## config.mk

```make
export PLATFORM = ihp-sg13g2
export DESIGN_NAME = feedback_pulse_driver
export DESIGN_NICKNAME = d
export VERILOG_FILES = /design/src/rtl/feedback_pulse_driver.sv
export SDC_FILE = /design/constraint.sdc
export NUM_CORES = 1
export LEC_CHECK = 0
export ABC_AREA = 1
export BUFFER_PORTS_ARGS = -buffer_cell sg13g2_buf_2
export CAP_MARGIN = 20
export CORE_MARGIN = 18
export CORE_UTILIZATION = 58
export DETAILED_ROUTE_END_ITERATION = 12
export GPL_ROUTABILITY_DRIVEN = 0
export PLACE_DENSITY = 0.92
export SYNTH_ARGS = -nofsm -noshare
export SYNTH_HDL_FRONTEND = slang
export SYNTH_SLANG_ARGS = --single-unit
```

## constraint.sdc

```tcl
create_clock -name clk -period 2.3 [get_ports clk]
set_input_delay 0.46 -clock clk [delete_from_list [all_inputs] [get_ports clk]]
set_output_delay 0.46 -clock clk [all_outputs]
set_load 0.005 [all_outputs]
```

## src/rtl/feedback_pulse_driver.sv

```systemverilog
// rtl/feedback_pulse_driver.sv - blink/beep driver producing N equal ON phases separated by OFF phases
module feedback_pulse_driver #(
    parameter int CNTR_WIDTH = 20,
    parameter int CNT_WIDTH  = 4
) (
    input  logic                 clk,
    input  logic                 rst_n,
    input  logic                 trig_pulse,
    input  logic [CNT_WIDTH-1:0] trig_count,
    input  logic                 abort,
    output logic                 out_level,
    output logic                 busy,
    output logic                 done_pulse,
    output logic                 overrun_pulse
);

    typedef enum logic [1:0] {
        S_IDLE = 2'd0,
        S_ON   = 2'd1,
        S_OFF  = 2'd2
    } state_t;

    localparam logic [CNTR_WIDTH-1:0] CNTR_ONE = CNTR_WIDTH'(1);
    localparam logic [CNT_WIDTH-1:0]  REM_ONE  = CNT_WIDTH'(1);

    state_t                r_state;
    state_t                w_state_nxt;
    logic [CNTR_WIDTH-1:0] r_cnt;
    logic [CNTR_WIDTH-1:0] w_cnt_nxt;
    logic [CNT_WIDTH-1:0]  r_rem;
    logic [CNT_WIDTH-1:0]  w_rem_nxt;
    logic                  r_out;
    logic                  w_out_nxt;
    logic                  r_busy;
    logic                  w_busy_nxt;
    logic                  r_done;
    logic                  w_done_nxt;
    logic                  r_ovr;
    logic                  w_ovr_nxt;
    logic                  w_phase_end;
    logic [CNT_WIDTH-1:0]  w_req_count;

    assign w_phase_end = (r_cnt == '1);
    // A zero-length request still gives one blink.
    assign w_req_count = (trig_count == '0) ? REM_ONE : trig_count;

    always_ff @(posedge clk or negedge rst_n) begin
        if (!rst_n) begin
            r_state <= S_IDLE;
            r_cnt   <= '0;
            r_rem   <= '0;
            r_out   <= 1'b0;
            r_busy  <= 1'b0;
            r_done  <= 1'b0;
            r_ovr   <= 1'b0;
        end else begin
            r_state <= w_state_nxt;
            r_cnt   <= w_cnt_nxt;
            r_rem   <= w_rem_nxt;
            r_out   <= w_out_nxt;
            r_busy  <= w_busy_nxt;
            r_done  <= w_done_nxt;
            r_ovr   <= w_ovr_nxt;
        end
    end

    always_comb begin
        w_state_nxt = r_state;
        w_cnt_nxt   = r_cnt;
        w_rem_nxt   = r_rem;
        w_out_nxt   = r_out;
        w_busy_nxt  = r_busy;
        w_done_nxt  = 1'b0;
        w_ovr_nxt   = 1'b0;

        if (abort) begin
            w_state_nxt = S_IDLE;
            w_cnt_nxt   = '0;
            w_rem_nxt   = '0;
            w_out_nxt   = 1'b0;
            w_busy_nxt  = 1'b0;
        end else begin
            case (r_state)
                S_IDLE: begin
                    if (trig_pulse) begin
                        w_state_nxt = S_ON;
                        w_cnt_nxt   = '0;
                        w_rem_nxt   = w_req_count;
                        w_out_nxt   = 1'b1;
                        w_busy_nxt  = 1'b1;
                    end
                end
                S_ON: begin
                    // Triggers are dropped even on the final edge of the request.
                    w_ovr_nxt = trig_pulse;
                    if (w_phase_end) begin
                        w_cnt_nxt = '0;
                        w_out_nxt = 1'b0;
                        if (r_rem <= REM_ONE) begin
                            w_state_nxt = S_IDLE;
                            w_rem_nxt   = '0;
                            w_busy_nxt  = 1'b0;
                            w_done_nxt  = 1'b1;
                        end else begin
                            w_state_nxt = S_OFF;
                            w_rem_nxt   = r_rem - REM_ONE;
                        end
                    end else begin
                        w_cnt_nxt = r_cnt + CNTR_ONE;
                    end
                end
                S_OFF: begin
                    w_ovr_nxt = trig_pulse;
                    if (w_phase_end) begin
                        w_state_nxt = S_ON;
                        w_cnt_nxt   = '0;
                        w_out_nxt   = 1'b1;
                    end else begin
                        w_cnt_nxt = r_cnt + CNTR_ONE;
                    end
                end
                default: begin
                    w_state_nxt = S_IDLE;
                    w_cnt_nxt   = '0;
                    w_rem_nxt   = '0;
                    w_out_nxt   = 1'b0;
                    w_busy_nxt  = 1'b0;
                end
            endcase
        end
    end

    assign out_level     = r_out;
    assign busy          = r_busy;
    assign done_pulse    = r_done;
    assign overrun_pulse = r_ovr;

endmodule

```

==> run_results.csv, run 1 <==
group,metric,value,unit
status,status,"completed",
critical_path,path_cells,"nand2_2 > nor3_2 > nand4_1 > nor3_2 > nand4_1 > nor3_2 > nand3_1 > nor3_2 > nand3_1 > nand2_2 > nand2_2 > o21ai_1",
critical_path,crit_path_end_kind,"flop",
layout,syn_to_final_growth,13.1,%
grt,grt_max_degree,9,
routing,drc,0,
synthesis,synth_top_area_cell,"dfrbpq_1",
placement,placed_cell_area,2750,µm²
synthesis,avgSynthCellArea,15.1,µm²
grt,first_global_vias,1302,
critical_path,required,2390,ps
synthesis,synth.distinct_cells,18,
floorplan,die_w,103,µm
timing,rsz0062_at_grt,"true",
power_and_ir_drop,ir_drop,4.01,mV
synthesis,synth_area_leaders,"dfrbpq_1 (54%), o21ai_1 (8.0%), inv_1 (6.7%)",
timing,max_freq,0.448,GHz
critical_path,path_common_cell,"nor3_2",
routing,wl_metal4,321,µm
critical_path,criticalPathCategory,"reg2reg",
floorplan,boundaryPins,12,
synthesis,synth_common_cells,"inv_1 (32), dfrbpq_1 (29), o21ai_1 (23)",
synthesis,ys_seq_area_share,54.4,%
timing,drv_fanout,0,
cts,cts.sinks,29,
cts,cts_tree,"built",
routing,metal2_length,2280,µm
critical_path,r2r_setup_slack,70,ps
floorplan,row_count,17,
cts,clockBufferDepth,2,
synthesis,ys_ff_latch,29,
cts,ctsHtreeMaxLevel,3,
routing,wl_per_cell,20.0,µm
cts,clk_pin_slew,50,ps
cts,root_buffer,"buf_2",
cts,numCtsBuffers,9,
placement,dp_slack,144,ps
routing,drt-initial-drc-count,130,
power_and_ir_drop,power,1.27,mW
critical_path,crit_family,"simple AND/OR/NAND/NOR gates",
timing,maxSlewHeadroom,87.6,%
layout,final_nets,222,
critical_path,cp-start-kind,"flop",
floorplan,core,4290,µm²
routing,drtAntennaViolNets,0,
critical_path,path_buf_inv,0,
routing,via_count,1353,
critical_path,r2r-start,"r_cnt[0]",
power_and_ir_drop,p_leak,102,nW
hold_path,hp-start,"r_cnt[19]",
critical_path,crit_path_max_incr_delay,270,ps
synthesis,ys.flop_type,"dfrbpq_1",
placement,portBuffers,11,
power_and_ir_drop,powerDensity,429,nW/µm²
timing,drv_slew,0,
grt,gr-total-overflow,0,
critical_path,cp_slowest_cell,"nand4_1",
synthesis,synth.most_common_cell,"inv_1",
layout,n_antenna_cell,0,
timing,worst_pin_slew,310,ps
layout,drive_gt1_share,14.4,%
hold_path,hold_path.class,"reg2reg",
synthesis,synth_area,2610,µm²
synthesis,syn_inst,173,
synthesis,yosys_warnings,1,
floorplan,die-area,10600,µm²
routing,vias_per_cell,6.29,
synthesis,synth_nets,181,
routing,drt_pass1_iterations,4,
critical_path,crit_path_end,"r_rem[2]",
critical_path,cp.depth,12,
cts,insertion_delay,230,ps
synthesis,synth_top_area_share,54.4,%
timing,setup_viol,0,
floorplan,well_tap_count,0,
critical_path,r2r-end,"r_rem[2]",
timing,hold_viol_final,0,
floorplan,start_util,60.9,%
placement,hpwlAfterDp,3000,µm
floorplan,die_y,103,µm
timing,fin_ws,69.0,ps
critical_path,worstPathArrival,2320,ps
cts,hold_buffers,0,
routing,wirelength,4290,µm
layout,fin_area,2950,µm²
critical_path,worst-r2r-cell-count,12,
timing,finClkSkew,8.53,ps
timing,timing.final.crit_share,97.0,%
grt,grt_pass1_wl,6840,µm
critical_path,path_max_fanout,8,
grt,antenna_found_initial,0,
timing,fin_crit,2230,ps
routing,dr_wl_metal3,1660,µm
critical_path,startpoint,"r_cnt[0]",
run,max-cap-violations,0,
grt,grt_usage,5.79,%
## timing repair
action,in CTS,in global routing
hold endpoints to repair,0,0
gates resized for setup,0,3
setup buffers,0,13
endpoints found under the setup margin,0,7
## registers in the layout (all words and copies together), names as in the netlist
| signal | flops |
|---|---|
| r_rem | 4 |
| done_pulse | 1 |
| r_cnt | 20 |
| overrun_pulse | 1 |
| busy | 1 |
| r_state | 1 |
| out_level | 1 |
## metal layers
layer / track usage [%] / part of all wire, %
Metal2: 15.5 / 53
Metal4: 0.554 / 7.5
Metal3: 8.18 / 39
Metal5: 0 / 0.56
## cells in the final DEF, fill, tap and decap left out, types with 2 or more instances in the layout
cell / synthesis / layout
nand3_1: 15 / 15
xnor2_1: 2 / 2
buf_2: 0 / 20
a22oi_1: 4 / 4
nand2_2: 3 / 4
a21oi_1: 12 / 12
inv_1: 32 / 35
o21ai_1: 23 / 23
nand4_1: 6 / 6
nor3_1: 3 / 3
dfrbpq_2: 0 / 2
buf_1: 2 / 21
nand2_1: 20 / 19
dfrbpq_1: 29 / 27
nor3_2: 4 / 4
nor2_1: 14 / 14
## layout make-up
| cell class | count | area (µm²) |
|---|---|---|
| Clock inverter | 3 | 16.3 |
| Inverter | 33 | 181 |
| Clock buffer | 9 | 81.6 |
| Fill cell | 186 | 1330 |
| Sequential cell | 29 | 1420 |
| Timing Repair Buffer | 32 | 252 |
| Multi-Input combinational cell | 109 | 998 |
## worst min-delay path: cells and delay by family, from the launching register on
| kind | cells | cell delay (ps) |
|---|---|---|
| flip-flops | 1 | 190 |
| AO/OA/AOI/OAI | 2 | 80 |
## worst min-delay path by stage
stage / slack [ps] / to / depth (start not counted)
2_1_floorplan: 260 / r_cnt[19] / 2
3_3_place_gp: 280 / r_cnt[19] / 2
3_5_place_dp: 280 / r_cnt[19] / 2
4_1_cts: 290 / r_cnt[19] / 2
5_1_grt: 310 / r_cnt[19] / 2
6_report: 290 / r_cnt[19] / 2
## through the flow
step | utilization [%] | hold WS [ps] | setup TNS (ps) | std cells
global route | 68.9 | 311 | -527 | 215
CTS | 66.5 | 293 | 0 | 202
global placement | 64.2 | 277 | 0 | 190
finish | 68.9 | 293 | 0 | 215
detailed placement | 64.2 | 277 | 0 | 190
floorplan | - | 261 | 0 | 173
## cells by family (layout without fill, tap and decap cells)
logic type	after synthesis	count (layout)	synth area share [%]
compound gates	39	39	13.8
xor+xnor	2	2	1.11
buf+inv	35	77	7.51
flops	29	29	54.4
simple gates	68	68	23.1
## where the power goes
group	total (mW)	internal (mW)	switching [mW]
registers	0.819	0.780	0.0382
clock network	0.192	0.0804	0.112
logic	0.257	0.0897	0.167
total	1.27	0.950	0.317
No activity file was read; power rests on OpenSTA's default activity.
==> run 2, diff against run 1 <==
--- a/config.mk
+++ b/config.mk
@@ -12,6 +12,7 @@
 export CORE_UTILIZATION = 58
 export DETAILED_ROUTE_END_ITERATION = 12
 export GPL_ROUTABILITY_DRIVEN = 0
+export GPL_TIMING_DRIVEN = 0
 export PLACE_DENSITY = 0.92
 export SYNTH_ARGS = -nofsm -noshare
 export SYNTH_HDL_FRONTEND = slang
==> constraint.sdc (replaced) <==
create_clock -name clk -period 2.4 [get_ports clk]
set_input_delay 0.48 -clock clk [delete_from_list [all_inputs] [get_ports clk]]
set_output_delay 0.48 -clock clk [all_outputs]
set_load 0.005 [all_outputs]
==> run_results.csv, run 2 (synthesis gave the netlist of run 1 again) <==
group,metric,value,unit
hold_path,hp-start,"busy",
layout,top_regs,"r_cnt (20), r_rem (4)",
critical_path,worst-r2r-cell-count,13,
power_and_ir_drop,ir_drop,2.49,mV
hold_path,min_to,"busy",
power_and_ir_drop,power_frac_comb,19.3,%
placement,place_inst,192,
routing,wl_per_cell,20.1,µm
routing,drt_pass1_iterations,4,
routing,wl_metal4,247,µm
floorplan,core,4290,µm²
placement,dp_slack,187,ps
floorplan,start_util,60.9,%
grt,gr-total-overflow,0,
grt,grt_pass1_wl,7350,µm
power_and_ir_drop,power.internal,0.903,mW
timing,tns,0,ps
floorplan,die_y,103,µm
layout,final_common_cell,"inv_1",
grt,antenna_found_initial,0,
cts,cts_tree,"built",
critical_path,cp-start-kind,"flop",
hold_path,hold_path.class,"reg2reg",
power_and_ir_drop,clock_power_share,15.4,%
floorplan,row_count,17,
critical_path,r2r-end,"r_rem[1]",
hold_path,whs_path_depth,2,
routing,vias_per_cell,6.15,
layout,fin_area,2900,µm²
routing,wirelength,4200,µm
routing,via_count,1285,
layout,final_cell_mix,"inv_1 (35), dfrbpq_1 (29), o21ai_1 (23), buf_2 (21), nand2_1 (20)",
grt,grt_max_degree,9,
timing,maxSlewHeadroom,89.3,%
layout,top_register,"r_cnt",
routing,metal2_length,2220,µm
timing,drv_fanout,0,
cts,root_buffer,"buf_2",
cts,clockBufferDepth,2,
timing,finClkSkew,7.13,ps
cts,ctsHtreeMaxLevel,3,
cts,numCtsBuffers,9,
critical_path,crit_path_end_kind,"flop",
timing,hold_viol_final,0,
grt,grt_usage,6.35,%
cts,insertion_delay,230,ps
cts,clk_pin_slew,50,ps
timing,hold_ws,292,ps
layout,syn_to_final_growth,11.3,%
power_and_ir_drop,p_leak,98.3,nW
layout,final_nets,216,
timing,fin_crit,2150,ps
layout,fin_util,67.8,%
cts,cts.sinks,29,
critical_path,criticalPathCategory,"reg2reg",
power_and_ir_drop,powerDensity,413,nW/µm²
cts,hold_buffers,0,
routing,drc,0,
placement,hpwlAfterDp,3100,µm
timing,timing.final.crit_share,89.4,%
run,max-cap-violations,0,
layout,n_antenna_cell,0,
timing,worst_pin_slew,267,ps
routing,drtAntennaViolNets,0,
timing,setup_viol,0,
timing,fin_ws,254,ps
timing,rsz0062_at_grt,"false",
critical_path,r2r-start,"r_cnt[1]",
layout,drive_gt1_share,13.9,%
power_and_ir_drop,p_sw_share,24.7,%
critical_path,required,2490,ps
power_and_ir_drop,p_sw,0.296,mW
status,status,"completed",
floorplan,die-area,10600,µm²
floorplan,boundaryPins,12,
timing,drv_slew,0,
grt,first_global_vias,1263,
layout,final_cells,209,
floorplan,die_w,103,µm
floorplan,well_tap_count,0,
layout,nFillCells,210,
critical_path,r2r_setup_slack,250,ps
routing,drt-initial-drc-count,136,
timing,max_freq,0.466,GHz
placement,placed_cell_area,2770,µm²
power_and_ir_drop,seqPwrFrac,65.2,%
placement,portBuffers,11,
critical_path,path_max_fanout,8,
critical_path,worstPathArrival,2240,ps
routing,dr_wl_metal3,1710,µm
power_and_ir_drop,power,1.20,mW
layout,largest_register_ffs,20,
[run 2: cell count changes in the layout (fill, tap and decap cells not counted)]
cell / delta
nand2_1: +1
dfrbpq_1: +2
nand2_2: -1
dfrbpq_2: -2
buf_2: +1
buf_1: -7
[run 2: routing by layer]
| layer | vias to the layer above | share of wire (%) | global-route usage, % |
|---|---|---|---|
| Metal2 | 569 | 53 | 17.7 |
| Metal1 | 666 | - | - |
| Metal4 | 4 | 5.9 | 0 |
| Metal5 | - | 0.55 | 0 |
| Metal3 | 46 | 41 | 8.93 |
[run 2: worst max-delay path: stages (launching register included)]
cell	delay, ps
dfrbpq_1	230
nand2_2	80
nor3_2	110
nand4_1	210
nor3_2	180
nand4_1	140
buf_2	120
nor3_2	120
nand3_1	160
nor3_2	140
nand3_1	190
nand2_2	90
nand2_2	130
o21ai_1	130
[run 2: power groups by stage]
| stage | combinational (mW) | clock [mW] | sequential, mW |
|---|---|---|---|
| 3_3_place_gp | 0.208 | 0 | 0.786 |
| 4_1_cts | 0.231 | 0.191 | 0.781 |
| 2_1_floorplan | 0.156 | 0 | 0.783 |
| 6_report | 0.232 | 0.185 | 0.782 |
| 5_1_grt | 0.269 | 0.217 | 0.785 |
| 3_5_place_dp | 0.228 | 0 | 0.791 |
[run 2: cell type report]
| type | count | area (µm²) | area share [%] |
|---|---|---|---|
| clock inverter | 3 | 16.3 | 0.562 |
| multi-input combinational | 109 | 994 | 34.2 |
| buffer | 2 | 14.5 | 0.500 |
| timing repair buffer | 24 | 196 | 6.75 |
| clock buffer | 9 | 81.6 | 2.81 |
| inverter | 33 | 181 | 6.25 |
| sequential | 29 | 1420 | 48.9 |
[run 2: worst max-delay path by stage]
stage	start	end	slack, ps	depth (start not counted)
3_3_place_gp	r_cnt[1]	r_rem[1]	330	12
6_report	r_cnt[1]	r_rem[1]	250	13
3_5_place_dp	r_cnt[1]	r_rem[1]	190	13
4_1_cts	r_cnt[1]	r_rem[1]	130	12
5_1_grt	r_cnt[1]	r_rem[1]	40	13
2_1_floorplan	r_cnt[1]	r_rem[1]	580	12
[run 2: what timing repair did]
| item | in CTS | in global routing |
|---|---|---|
| resized for setup | 0 | 0 |
| endpoints found under the setup margin | 0 | 7 |
| setup buffers | 0 | 5 |
| endpoints found under the hold margin | 0 | 0 |
==> run 3, diff against run 2 <==
--- a/config.mk
+++ b/config.mk
@@ -5,15 +5,14 @@
 export SDC_FILE = /design/constraint.sdc
 export NUM_CORES = 1
 export LEC_CHECK = 0
-export ABC_AREA = 1
 export BUFFER_PORTS_ARGS = -buffer_cell sg13g2_buf_2
 export CAP_MARGIN = 20
 export CORE_MARGIN = 18
-export CORE_UTILIZATION = 58
+export CORE_UTILIZATION = 59
 export DETAILED_ROUTE_END_ITERATION = 12
 export GPL_ROUTABILITY_DRIVEN = 0
 export GPL_TIMING_DRIVEN = 0
-export PLACE_DENSITY = 0.92
+export PLACE_DENSITY = 0.93
 export SYNTH_ARGS = -nofsm -noshare
 export SYNTH_HDL_FRONTEND = slang
 export SYNTH_SLANG_ARGS = --single-unit
==> run_results.csv, run 3 <==
group,metric,value,unit
synthesis,ys_ff_latch,29,
routing,wl_per_cell,21.2,µm
timing,fin_crit,1770,ps
routing,wirelength,4730,µm
hold_path,hold_path.class,"reg2reg",
grt,grt_max_degree,9,
cts,insertion_delay,220,ps
power_and_ir_drop,power,1.00,mW
cts,clk_pin_slew,40,ps
critical_path,cp-start-kind,"input pin",
timing,drv_fanout,0,
layout,top_regs,"r_cnt (20), r_rem (4)",
synthesis,synth_area_leaders,"dfrbpq_1 (49%), o21ai_1 (10%), a21oi_1 (6.3%)",
synthesis,synth_area,2880,µm²
timing,timing.final.crit_share,73.9,%
layout,final_common_cell,"o21ai_1",
grt,grt_pass1_wl,7970,µm
grt,gr-total-overflow,0,
timing,drv_slew,0,
grt,first_global_vias,1440,
layout,drive_gt1_share,9.87,%
grt,grt_usage,6.54,%
status,status,"completed",
synthesis,avgSynthCellArea,15.2,µm²
critical_path,worstPathArrival,1870,ps
timing,worst_pin_slew,423,ps
critical_path,required,2490,ps
timing,tns,0,ps
floorplan,well_tap_count,0,
placement,hpwlAfterDp,3490,µm
cts,cts_tree,"built",
routing,drt_pass1_iterations,4,
synthesis,synth.distinct_cells,24,
timing,maxSlewHeadroom,83.1,%
routing,vias_per_cell,6.61,
cts,cts_setup_buffers,0,
timing,finClkSkew,7.39,ps
timing,rsz0062_at_grt,"false",
floorplan,die_y,106,µm
critical_path,criticalPathCategory,"in2reg",
timing,hold_ws,301,ps
synthesis,synth_nets,198,
cts,clockBufferDepth,2,
floorplan,core,4740,µm²
layout,final_cell_mix,"o21ai_1 (32), dfrbpq_1 (29), a21oi_1 (20), buf_1 (18)",
routing,drc,0,
cts,cts.repair.resized,0,
power_and_ir_drop,p_leak,110,nW
layout,n_antenna_cell,0,
floorplan,die-area,11200,µm²
layout,syn_to_final_growth,11.0,%
power_and_ir_drop,powerDensity,313,nW/µm²
layout,final_nets,230,
synthesis,ys.flop_type,"dfrbpq_1",
critical_path,path_max_fanout,8,
synthesis,yosys_warnings,1,
placement,portBuffers,10,
synthesis,synth_top_area_share,49.3,%
floorplan,boundaryPins,12,
critical_path,crit_path_end_kind,"flop",
routing,via_count,1475,
floorplan,die_w,106,µm
cts,hold_buffers,0,
synthesis,syn_inst,190,
cts,ctsHtreeMaxLevel,3,
synthesis,ys_seq_area_share,49.3,%
synthesis,synth_common_cells,"o21ai_1 (32), dfrbpq_1 (29), a21oi_1 (20)",
timing,setup_viol,0,
layout,fin_area,3200,µm²
cts,root_buffer,"buf_4",
power_and_ir_drop,ir_drop,2.10,mV
cts,cts.sinks,29,
grt,antenna_found_initial,0,
routing,drt-initial-drc-count,122,
floorplan,row_count,18,
placement,placed_cell_area,3050,µm²
layout,largest_register_ffs,20,
run,max-cap-violations,0,
routing,drtAntennaViolNets,0,
synthesis,synth_top_area_cell,"dfrbpq_1",
cts,numCtsBuffers,9,
layout,top_register,"r_cnt",
timing,hold_viol_final,0,
floorplan,start_util,60.9,%
synthesis,synth.most_common_cell,"o21ai_1",
timing,max_freq,0.564,GHz
==> run 3: critical path, stage by stage <==
cell and delay [ps]:
buf_1 130, nor3_1 280, nor2b_1 190, buf_2 110
buf_1 180, buf_1 140, buf_1 180, o21ai_1 120
o21ai_1 50
==> run 3: logic make-up (layout without fill, tap and decap cells) <==
family                 after synthesis  after routing  synth area share, %
and+or+nand+nor                     77             77                 24.5
buffers and inverters               19             52                 4.15
muxes                                1              1                0.692
DFF                                 29             29                 49.3
AOI/OAI and AO/OA                   64             64                 21.4
==> run 3: path summary, 6_finish.rpt <==
kind | startpoint | to | slack (ps) | depth (start not counted)
worst max-delay path | abort | r_cnt[6] | 630 | 9
worst min-delay path | r_cnt[5] | r_cnt[5] | 300 | 1
worst max register to register | r_state[1] | r_cnt[6] | 670 | 10
worst min register to register | r_cnt[5] | r_cnt[5] | 300 | 1
max in group asynchronous | rst_n | r_cnt[2] | 1280 | 4
min in group asynchronous | rst_n | r_cnt[7] | 570 | 2
==> run 3: where the power goes <==
group / switching (mW) / internal (mW) / total (mW)
combinational: 0.0398 / 0.0273 / 0.0671
clock: 0.116 / 0.140 / 0.256
sequential: 0.00811 / 0.669 / 0.678
==> run 3: layout make-up <==
cell class                 count  area (µm²)
fill                         231        1530
sequential                    29        1420
multi-input combinational    142        1340
timing repair buffer          21         171
clock buffer                   9         131
buffer                         8        59.9
inverter                      11        59.9
clock inverter                 3        16.3
==> run 3: layer usage <==
metal,track usage (%),vias to the layer above,share of wire (%),wire length [µm]
Metal5,0,-,0.49,23
Metal1,-,765,-,-
Metal2,17.2,652,50,2340
Metal3,9.87,56,44,2070
Metal4,0.0440,2,6.2,294
==> run 3: through the flow <==
stage / std cells / setup WS [ps] / util, %
floorplan: 190 / 880 / -
global placement: 200 / 675 / 62.8
detailed placement: 211 / 429 / 64.5
CTS: 223 / 657 / 67.6
global route: 223 / 510 / 67.6
finish: 223 / 626 / 67.6
